$ cat src/rtl/demux_frame_router.sv
// demux_frame_router: serial frame receiver that feeds the 1:4 demultiplexer.
// Frame (MSB first): start bit, 2 address bits, 8 data bits, optional even
// parity bit, stop bit. A good frame latches sel/data_out and pulses the
// one-hot chan_valid strobe. A bad frame pulses frame_err instead.
// Optional feature macro: DEMUX_FRAME_PARITY_EN (adds the parity bit and PAR state).
module demux_frame_router #(
  parameter logic IDLE_LEVEL = 1'b1
) (
  input  logic       clk,
  input  logic       rst,
  input  logic       serial_in,
  input  logic       sample_en,
  output logic [1:0] sel,
  output logic [7:0] data_out,
  output logic [3:0] chan_valid,
  output logic       busy,
  output logic       frame_err
);

`ifdef DEMUX_FRAME_PARITY_EN
  typedef enum logic [2:0] {IDLE, ADDR, DATA, PAR, STOP} state_t;
`else
  typedef enum logic [2:0] {IDLE, ADDR, DATA, STOP} state_t;
`endif

  state_t      state;
  state_t      state_nxt;
  logic        addr_cnt;
  logic [2:0]  data_cnt;
  logic [1:0]  addr_sr;
  logic [7:0]  data_sr;
  logic        frame_done;
  logic        frame_good;
`ifdef DEMUX_FRAME_PARITY_EN
  logic        par_bit;
`endif

  // State register; reset wins over any same-cycle line activity.
  always_ff @(posedge clk) begin
    if (rst) begin
      state <= IDLE;
    end else begin
      state <= state_nxt;
    end
  end

  // Next-state decode and stop-bit evaluation; nothing moves without sample_en.
  always_comb begin
    state_nxt  = state;
    frame_done = 1'b0;
    frame_good = 1'b0;
    if (sample_en) begin
      case (state)
        IDLE: begin
          if (serial_in != IDLE_LEVEL) begin
            state_nxt = ADDR;
          end
        end
        ADDR: begin
          if (addr_cnt) begin
            state_nxt = DATA;
          end
        end
        DATA: begin
          if (data_cnt == 3'd7) begin
`ifdef DEMUX_FRAME_PARITY_EN
            state_nxt = PAR;
`else
            state_nxt = STOP;
`endif
          end
        end
`ifdef DEMUX_FRAME_PARITY_EN
        PAR: begin
          state_nxt = STOP;
        end
`endif
        STOP: begin
          state_nxt  = IDLE;
          frame_done = 1'b1;
`ifdef DEMUX_FRAME_PARITY_EN
          frame_good = (serial_in == IDLE_LEVEL) &&
                       ((^{addr_sr, data_sr, par_bit}) == 1'b0);
`else
          frame_good = (serial_in == IDLE_LEVEL);
`endif
        end
        default: begin
          state_nxt = IDLE;
        end
      endcase
    end
  end

  // Shift registers, bit counters and registered outputs.
  always_ff @(posedge clk) begin
    if (rst) begin
      addr_cnt   <= 1'b0;
      data_cnt   <= 3'd0;
      addr_sr    <= 2'b00;
      data_sr    <= 8'h00;
`ifdef DEMUX_FRAME_PARITY_EN
      par_bit    <= 1'b0;
`endif
      sel        <= 2'b00;
      data_out   <= 8'h00;
      chan_valid <= 4'h0;
      busy       <= 1'b0;
      frame_err  <= 1'b0;
    end else begin
      chan_valid <= 4'h0;
      frame_err  <= 1'b0;
      busy       <= (state_nxt != IDLE);
      if (sample_en) begin
        if (state == ADDR) begin
          addr_sr  <= {addr_sr[0], serial_in};
          addr_cnt <= ~addr_cnt;
        end
        if (state == DATA) begin
          data_sr  <= {data_sr[6:0], serial_in};
          data_cnt <= data_cnt + 3'd1;
        end
`ifdef DEMUX_FRAME_PARITY_EN
        if (state == PAR) begin
          par_bit <= serial_in;
        end
`endif
      end
      if (frame_done) begin
        if (frame_good) begin
          sel        <= addr_sr;
          data_out   <= data_sr;
          chan_valid <= 4'b0001 << addr_sr;
        end else begin
          frame_err  <= 1'b1;
        end
      end
    end
  end

endmodule

$ cat config.mk
export PLATFORM = ihp-sg13g2
export DESIGN_NAME = demux_frame_router
export DESIGN_NICKNAME = d
export VERILOG_FILES = /design/src/rtl/demux_frame_router.sv
export SDC_FILE = /design/constraint.sdc
export NUM_CORES = 1
export LEC_CHECK = 0
export ABC_CLOCK_PERIOD_IN_PS = 2000
export BUFFER_PORTS_ARGS = -buffer_cell sg13g2_buf_2
export CAP_MARGIN = 20
export CORE_AREA = 18 18 96 99
export CTS_BUF_LIST = sg13g2_buf_8
export DETAILED_ROUTE_END_ITERATION = 16
export DIE_AREA = 0 0 114 117
export PLACE_DENSITY = 0.72
export SYNTH_ARGS = -nofsm -noshare
export SYNTH_HDL_FRONTEND = slang
export SYNTH_SLANG_ARGS = --single-unit
$ cat constraint.sdc
create_clock -name clk -period 2 [get_ports clk]
set_input_delay 0 -clock clk [delete_from_list [all_inputs] [get_ports clk]]
set_output_delay 0 -clock clk [all_outputs]
set_load 0.01 [all_outputs]
# Word-level counts from Yosys, hierarchy flattened
# Index checks and enable logic that the tools add are counted.
# classes
shifts	1
muxes	10
addsub	1
reduce_logical	7
magnitude_cmp	0
bitwise_logic	3
n_div	0
n_eq_ne	4
mul	0
# op_table
operator	count
$mux W3	4
$pmux W3 S3	1
$eq A3 B2 Y1 const B	2
$reduce_and A2 Y1	3
$mux W1	5
$shl A1 B2 Y4 const A	1
$add A3 B1 Y3 const B	1
$eq A3 B1 Y1 const B	1
$eq A3 B3 Y1 const B	1
$logic_not A3 Y1	1
$not A1 Y1	3
$reduce_bool A3 Y1	1
$reduce_or A3 Y1	1
$reduce_or A2 Y1	1
# word_totals
latch_bits	0
ram_bits	0
wordCells	36
mem_count	0
in_bits	4
reg_bits	33
mem_bits_ro	0

# Logic depth before layout (Yosys ltp)
# Gate-level depths: netlist (run 1).
# depth
depth_word	5
depth_mapped	6
ltp_nobuf	4

# Worst setup path before layout (run 1)
# OpenSTA, ideal clock, no wires.
# synth_timing
kind	reg-to-reg
startpoint	reg state[0]
endpoint	reg addr_cnt
t_arrival_ns	0.772
synth_period_minus_slack_ns	0.896
path_slack_ns	1.104
required_time_ns	1.876
setup_ns	0.124
n_path_buf	1
path_stages_with_launch	6
path_cell_list	dfrbpq_1 > buf_8 > inv_1 > nor4_1 > xnor2_1 > nor2_1
# synth_via
elab_chain_cells	2
# synth_lines
item	line_no	rtl
from (decl)	26	state_t state;
from (signal assigned)	43	state <= state_nxt;
$eq A3 B1 Y1	115	if (state == ADDR) begin
$reduce_and A2 Y1 (no source line)	--	
to (signal assigned)	117	addr_cnt <= ~addr_cnt;
to (decl)	28	logic addr_cnt;
# No other way between the ends.
# A chain may end at the register's enable or synchronous reset.

# Worst setup path after layout (run 1)
# layout_timing
startpoint	reg state[2]
endpoint	reg data_out[4]
# layout_via
elab_chain_cells	4
elab_cells_between_ends	6
classes_between	eq/ne: 1; mux: 4; reduce/logical: 1
# layout_lines
item	line_no	rtl
$eq A3 B2 Y1 (*)	53	case (state)
$mux W1	53	
$mux W1	52	if (sample_en) begin
$reduce_and A2 Y1 (no source line) (*)	--	
to (signal assigned)	132	data_out <= data_sr;
to (decl)	14	output logic [7:0] data_out,
# Every way passes the cells marked *; elsewhere a longest branch is shown, timed or not.

==> results of run 1 <==
cell usage after synthesis, types with 3 or more instances:
cell / instances
nand2_1: 39
dfrbpq_1: 33
nand2b_1: 3
buf_2: 3
a21oi_1: 21
buf_1: 3
nor2b_1: 3
nor3_1: 3
nand4_1: 3
nor2_1: 6
inv_1: 5
nand3_1: 3
flip-flops by register name (all words and copies together) (netlist names):
signal,cells
addr_cnt,1
addr_sr,2
busy,1
chan_valid,4
data_cnt,3
data_out,8
data_sr,8
frame_err,1
sel,2
state,3
kinds of logic after synthesis:
| logic type | share of synthesized area |
|---|---|
| other cells | 0.002755 |
| compound gates | 0.08333 |
| flops | 0.6136 |
| simple gates | 0.2348 |
| xor+xnor | 0.02204 |
| buf+inv | 0.04339 |
worst max-delay path: cells and delay by family, from the launching register on:
kind / cells / cell delay, ns
buffers and inverters: 1 / 0.22
AOI/OAI and AO/OA: 1 / 0.06
DFF: 1 / 0.22
and+or+nand+nor: 3 / 0.46
metal layers:
metal / track usage / vias up / part of all wire
Metal5: 0 / - / 0
Metal2: 0.1206 / 448 / 0.60
Metal4: 0 / 0 / 0.0058
Metal3: 0.06585 / 6 / 0.39
Metal1: - / 612 / -
layout by cell type, fill, tap and decap left out, drive strengths merged, types with 5 or more instances in the layout:
cell type  instances
buf               38
inv               12
a21oi             21
nor2               6
dfrbpq            33
nand2             39
tiehi             33
nor2b              5
cell type report:
cell class / instances / area, um^2
fill: 359 / 2898
sequential: 33 / 1617
multi-input combinational: 98 / 896.3
timing repair buffer: 29 / 244.9
tie: 33 / 239.5
clock buffer: 9 / 212.3
clock inverter: 7 / 38.10
inverter: 5 / 27.22
worst max path at each step:
stage / startpoint / slack, ns / cells after the start / endpoint
after global routing: state[2] / 0.82 / 5 / data_out[4]
after CTS: state[2] / 0.93 / 5 / data_out[4]
after detailed placement: state[2] / 0.94 / 5 / data_out[4]
final: state[2] / 0.92 / 5 / data_out[4]
after floorplan: state[0] / 1.10 / 5 / addr_cnt
after global placement: state[0] / 0.98 / 6 / data_sr[5]
power by group through the flow:
stage               Clock [mW]  Sequential [mW]  Combinational [mW]
floorplan                    0            0.916              0.0326
global placement             0            0.917              0.0398
detailed placement           0            0.917              0.0402
global route             0.576            0.910              0.0468
CTS                      0.543            0.909              0.0404
finish                   0.529            0.909              0.0411
==> flow_metrics.tcl, run 1 <==
set metrics [dict create \
    whs_path_depth 2 \
    antenna_found_initial 0 \
    rrSetupSlack_ns 0.92 \
    place_area_um2 3025 \
    timing.fmax_mhz 929.4 \
    holdPathEnd "frame_err" \
    hold_viol 0 \
    cts-root-buf "buf_8" \
    r2r_cells 5 \
    start_util 0.4268 \
    arrival_ns 1.12 \
    end_kind "flip-flop" \
    share_seq_of_total_power 0.615 \
    synth-seq-cells 33 \
    slowest_stage "nand4_1" \
    timing.final.crit_share 0.5380 \
    htreeDepth 3 \
    comb_power_share 0.028 \
    regToRegEndpoint "data_out[4]" \
    die_h_um 117 \
    wl_metal3_mm 1.477 \
    power_mw 1.479 \
    wl_per_cell_um 17.74 \
    reg2reg_from "state[2]" \
    critPathMaxStageDelay_ns 0.31 \
    power.leakage_nw 193.4 \
    dp.final_hpwl_mm 2.875 \
    cp_cell_sequence "nor2b_2 > nand4_1 > buf_1 > nand2_1 > a21oi_1" \
    die_w_um 114 \
    p_int_mw 1.260 \
    drc 0 \
    postCtsSetupBuffers 0 \
    rsz0062_at_grt "false" \
    slew_headroom 0.8361 \
    synth_cell_types 25 \
    period_minus_slack_ns 1.076 \
    drive_gt1_frac 0.1495 \
    crit_fanout 8 \
    switchingPower_mw 0.2193 \
    core-area_um2 6173 \
    ys_top_cells_by_area "dfrbpq_1, nand2_1, a21oi_1" \
    io_buffers 19 \
    tightest_slew_ns 0.4111 \
    maxCapViolCount 0 \
    power_density_nw_per_um2 451.6 \
    finalMaxSlewViolations 0 \
    first_pass_iters 4 \
    io_pins 20 \
    drv_fanout 0 \
    peakVddDrop_v 0.002455 \
    drt_iter0_drc 36 \
    finalWirelength_mm 3.797 \
    hp-class "in2reg" \
    numCtsBuffers 9 \
    synth_top_area_share 0.6136 \
    grt_max_degree 9 \
    vias 1066 \
    taps 0 \
    ys_seq_area_frac 0.6136 \
    pre_cts_slack_ns 0.9385 \
    start_kind "flip-flop" \
    crit_type "reg2reg" \
    grt_pass1_wl_mm 6.451 \
    ant_nets 0 \
    syn_to_final_growth_pct 24.31 \
    setup_viol 0 \
    outcome "complete, no violations" \
    grt_usage 0.04531 \
    cts_buffer_depth 2 \
    skew_ns 0.002472 \
    avgSynthCellArea_um2 18.17 \
    synth_cells 145 \
    postLayoutCoreUtil 0.5306 \
    power.share.clock 0.357 \
    crit_required_ns 2.04 \
    die_area_um2 13340 \
    wl_metal4_um 22 \
    clk_pin_slew_ns 0.03 \
    num_antenna_cells 0 \
    whs_ns 0.01172 \
    wl_metal2_mm 2.297 \
    synth_area_leader_cell "dfrbpq_1" \
    yosys_warnings 1 \
    grt_overflow 0 \
    min-delay-start "serial_in" \
    switching_share 0.1483 \
    cts_tree "built" \
    instances_no_fill 214 \
    rows 21 \
    finalSetupTns_ns 0 \
    cts_sinks 33 \
    insertion_delay_ns 0.17 \
    setup_ws_ns 0.9240 \
    ys.flop_type "dfrbpq_1" \
    final_nets 213 \
    holdBufCountCts 0 \
    syn-cell-area_um2 2635 \
    fin_area_um2 3275 \
    first_global_vias 1109 \
    viasPerCell 4.981 \
    cts_resized 0 \
    placedCellCount 198 \
    gp_congestion 0.4355 \
]
Power figures use the tool's default switching activity.
==> run 2: changes to the inputs <==
- ABC_CLOCK_PERIOD_IN_PS: 2000 -> 900
- PLACE_DENSITY: 0.72 -> 0.75
- clock period: 2 -> 0.9 ns (I/O delays scaled with it)
==> run 2 against run 1 <==
  * Power up 120%
  * Register-to-register slack worse by 0.89 ns
  * Sequential power increased by 120%
  * Cell area increased by 5.8%
  * Routed wire length rose by 7.3%
  * Via count up 8.6%
  * Largest power group unchanged
==> flow_metrics.tcl, run 2 (synthesis results as in run 1) <==
set metrics [dict create \
    outcome "complete, no violations" \
    die_area_um2 13340 \
    holdBufCountCts 0 \
    period_minus_slack_ns 0.8684 \
    power.leakage_nw 185.0 \
    setup_ws_ns 0.03157 \
    die_h_um 117 \
    cp_cell_sequence "buf_1 > and4_2 > buf_8 > nand2_1 > a21oi_1" \
    arrival_ns 0.90 \
    antenna_found_initial 0 \
    tightest_slew_ns 0.1544 \
    rows 21 \
    vias 1158 \
    hp-class "in2reg" \
    fin_area_um2 3464 \
    cts_buffer_depth 2 \
    clk_pin_slew_ns 0.03 \
    finalMaxSlewViolations 0 \
    slew_headroom 0.9384 \
    grtUsagemetal3 0.06363 \
    htreeDepth 3 \
    maxCapViolCount 0 \
    grt_max_degree 9 \
    top_regs "data_out x8, data_sr x8, chan_valid x4" \
    setup_viol 0 \
    grt_pass1_wl_mm 6.616 \
    dp.final_hpwl_mm 2.923 \
    crit_type "reg2reg" \
    taps 0 \
    skew_ns 0.003903 \
    start_kind "flip-flop" \
    crit_required_ns 0.93 \
    rsz0062_at_grt "true" \
    instances_no_fill 227 \
    place_area_um2 3119 \
    critical-path-top-delay-family "simple AND/OR/NAND/NOR gates" \
    final_nets 226 \
    cts_tree "built" \
    power_density_nw_per_um2 954.3 \
    drc 0 \
    insertion_delay_ns 0.17 \
    core-area_um2 6173 \
    grt_overflow 0 \
    start_util 0.4268 \
    first_pass_iters 4 \
    use_metal4 0 \
    numCtsBuffers 9 \
    final_common_cell "nand2_1" \
    grt_usage 0.04593 \
    drt_iter0_drc 58 \
    gp_congestion 0.4355 \
    pre_cts_slack_ns -0.04213 \
    busiest_layer "Metal2" \
    num_antenna_cells 0 \
    timing.final.crit_share 0.9649 \
    critPathMaxStageDelay_ns 0.21 \
    layout_common_cells "nand2_1, tiehi, dfrbpq_1" \
    peakVddDrop_v 0.008916 \
    placedCellCount 205 \
    slowest_stage "dfrbpq_2" \
    io_buffers 19 \
    power_mw 3.305 \
    io_pins 20 \
    drv_fanout 0 \
    drive_gt1_frac 0.2115 \
    finalWirelength_mm 4.073 \
    syn_to_final_growth_pct 31.47 \
    end_kind "flip-flop" \
    worst-path-buf-inv 2 \
    finalSetupTns_ns 0 \
    crit_fanout 8 \
    cts-root-buf "buf_8" \
    timing.fmax_mhz 1152 \
    cts_sinks 33 \
    grt_use_metal2 0.1261 \
    viasPerCell 5.101 \
    wl_per_cell_um 17.94 \
    first_global_vias 1124 \
    hold_viol 0 \
    ant_nets 0 \
    die_w_um 114 \
]
==> run 2: repair_timing <==
action,CTS,global route
resized for setup,5,9
pin swaps,2,6
setup buffers,2,4
setup endpoints to repair,4,19
==> run 2: metal layers <==
| metal | vias to the layer above | share of wire | wire (um) |
|---|---|---|---|
| Metal5 | - | 0 | 0 |
| Metal4 | 0 | 0.028 | 115 |
| Metal3 | 22 | 0.37 | 1492 |
| Metal2 | 498 | 0.60 | 2464 |
| Metal1 | 638 | - | - |
==> run 2: through the flow <==
stage	utilization	hold slack, ns
2_1_floorplan	-	0.05856
3_3_place_gp	0.5053	0.1817
3_5_place_dp	0.5053	0.1773
4_1_cts	0.5520	0.004627
5_1_grt	0.5611	0.01303
6_report	0.5611	0.009762
==> run 2: layout make-up <==
cell class | instances | area [um^2]
fill | 348 | 2709
timing repair buffer | 42 | 426.4
multi-input combinational | 98 | 899.9
inverter | 5 | 27.22
tie | 33 | 239.5
sequential | 33 | 1620
clock inverter | 7 | 38.10
clock buffer | 9 | 212.3
==> run 2: where the power goes <==
| part | switching, mW | total, mW | internal (mW) |
|---|---|---|---|
| registers | 0.0110 | 2.02 | 2.01 |
| clock network | 0.415 | 1.17 | 0.756 |
| logic | 0.0641 | 0.111 | 0.0467 |
==> run 2: worst paths after layout <==
check	to	start	cells past startpoint	slack (ns)
setup / recovery	data_out[6]	state[1]	5	0.03
hold / removal	state[2]	sample_en	2	0.01
setup reg to reg	data_out[6]	state[1]	5	0.03
hold reg to reg	sel[1]	sel[1]	2	0.30
==> run 3: changes to the inputs <==
- ABC_CLOCK_PERIOD_IN_PS: 900 -> 1000
- CORE_AREA: 18 18 96 99 -> 24 24 102 105
- DIE_AREA: 0 0 114 117 -> 0 0 126 129
- HOLD_SLACK_MARGIN: not set -> 0.15
- PLACE_DENSITY: 0.75 -> 0.72
- clock period: 0.9 -> 1 ns (I/O delays scaled with it)
==> run 3 against run 2 <==
  * Global-route usage shrank 0.57 points
  * Clock power shrank 9%
  * Sequential power is 9.9% lower
  * Clock skew shrank 0.0014 ns
  * First-iteration DRC count rose by 57%
  * Combinational power fell by 12%
  * Routed wire length up 8.0%
  * Register-to-register slack about the same
  * Core utilization up 1.9 points
  * Highest routed layer unchanged
  * Critical path type unchanged
  * Die area grew 22%
  * Worst hold slack gained 0.20 ns
  * Largest cell class unchanged
  * Power is 9.7% lower
==> flow_metrics.tcl, run 3 (synthesis results as in run 1) <==
set metrics [dict create \
    die_w_um 126 \
    r2r_cells 5 \
    final_nets 221 \
    drv_fanout 0 \
    hp-class "in2reg" \
    min-delay-start "sample_en" \
    power_density_nw_per_um2 874.1 \
    power.leakage_nw 171.1 \
    period_minus_slack_ns 0.9810 \
    crit_fanout 7 \
    ant_nets 0 \
    first_pass_iters 4 \
    drt_iter0_drc 91 \
    grt_max_degree 9 \
    finalSetupTns_ns 0 \
    vias 1135 \
    maxCapViolCount 0 \
    io_pins 20 \
    timing.fmax_mhz 1019 \
    wl_per_cell_um 19.82 \
    whs_path_depth 5 \
    outcome "complete, no violations" \
    grt_pass1_wl_mm 7.084 \
    hold_viol 0 \
    reg2reg_from "state[2]" \
    die_h_um 129 \
    numCtsBuffers 9 \
    grt_usage 0.04018 \
    setup_viol 0 \
    taps 0 \
    num_antenna_cells 0 \
    fin_area_um2 3413 \
    top_regs "data_out x8, data_sr x8, chan_valid x4" \
    regToRegEndpoint "busy" \
    final_common_cell "nand2_1" \
    peakVddDrop_v 0.009624 \
    syn_to_final_growth_pct 29.55 \
    place_area_um2 3088 \
    antenna_found_initial 0 \
    gp_congestion 0.4877 \
    rsz0062_at_grt "true" \
    drc 0 \
    cts_sinks 33 \
    skew_ns 0.002471 \
    clk_pin_slew_ns 0.03 \
    crit_required_ns 1.05 \
    first_global_vias 1166 \
    cts-root-buf "buf_8" \
    die_area_um2 16250 \
    rrSetupSlack_ns 0.02 \
    insertion_delay_ns 0.17 \
    crit_type "reg2reg" \
    layout_common_cells "nand2_1, tiehi, dfrbpq_1" \
    arrival_ns 1.03 \
    io_buffers 19 \
    viasPerCell 5.113 \
    slew_headroom 0.9243 \
    drive_gt1_frac 0.1892 \
    fillers 316 \
    end_kind "flip-flop" \
    start_util 0.4481 \
    grt_overflow 0 \
    finalMaxSlewViolations 0 \
    rows 20 \
    tightest_slew_ns 0.1898 \
    timing.final.crit_share 0.9810 \
    finalWirelength_mm 4.399 \
    start_kind "flip-flop" \
    cts_buffer_depth 2 \
    holdPathEnd "frame_err" \
    core-area_um2 5879 \
    dp.final_hpwl_mm 3.332 \
    htreeDepth 3 \
    cts_tree "built" \
]
run 3: cell count changes in the layout (fill, tap and decap cells not counted):
cell           previous run  this run
and4_1                    0         1
and2_2                    1         0
dfrbpq_1                 31        30
and4_2                    1         0
buf_2                    24        23
dfrbpq_2                  2         3
buf_8                    12        11
and2_1                    1         2
buf_1                    11         8
buf_4                     4         1
dlygate4sd3_1             0         3
run 3: how the worst max path moves through the flow:
stage	startpoint	to	slack [ns]	cells past startpoint
after floorplan	state[0]	addr_cnt	0.10	5
after global placement	state[2]	data_out[4]	0.05	5
after detailed placement	state[2]	data_sr[2]	0.02	6
after CTS	state[2]	data_sr[2]	0.01	6
after global routing	state[2]	busy	-0.02	5
final	state[2]	busy	0.02	5
run 3: metrics by stage:
step | util | instances | power [mW] | setup slack (ns) | hold slack [ns]
2_1_floorplan | - | 177 | 1.897 | 0.1041 | 0.05856
3_3_place_gp | 0.5253 | 202 | 1.913 | 0.05173 | 0.1769
3_5_place_dp | 0.5253 | 202 | 1.918 | 0.02233 | 0.1790
4_1_cts | 0.5762 | 221 | 2.991 | 0.01168 | 0.2324
5_1_grt | 0.5806 | 222 | 3.077 | -0.01789 | 0.2209
6_report | 0.5806 | 222 | 2.983 | 0.01903 | 0.2098
run 3: worst max-delay path: stages, from the launching register on:
cell,delay [ns]
dfrbpq_2,0.21
nor2b_2,0.05
buf_4,0.09
a221oi_1,0.21
a21oi_1,0.14
or3_1,0.16
run 3: routing by layer:
metal	up-vias	routed length, um	GRT usage
Metal1	622	-	-
Metal2	487	2606	0.1104
Metal4	0	140	0.001180
Metal5	-	0	0
Metal3	26	1652	0.05655
run 3: what timing repair did:
item / 4_1_cts / 5_1_grt
setup endpoints to repair: 0 / 22
hold endpoints to repair: 8 / 0
setup buffers: 0 / 1
gates resized for setup: 0 / 8
hold buffers: 3 / 0
run 3: layout make-up:
class | instances | area, um^2 | share of cell area
Clock buffer | 9 | 212.3 | 0.06220
Clock inverter | 7 | 38.10 | 0.01116
Inverter | 5 | 27.22 | 0.007974
Multi-Input combinational cell | 98 | 896.3 | 0.2626
Sequential cell | 33 | 1622 | 0.4753
Tie cell | 33 | 239.5 | 0.07018
Timing Repair Buffer | 37 | 377.4 | 0.1106
run 3: power by group:
part | internal (mW) | switching (mW) | total [mW]
sequential | 1.81 | 0.0114 | 1.82
combinational | 0.0411 | 0.0561 | 0.0972
clock | 0.680 | 0.382 | 1.06
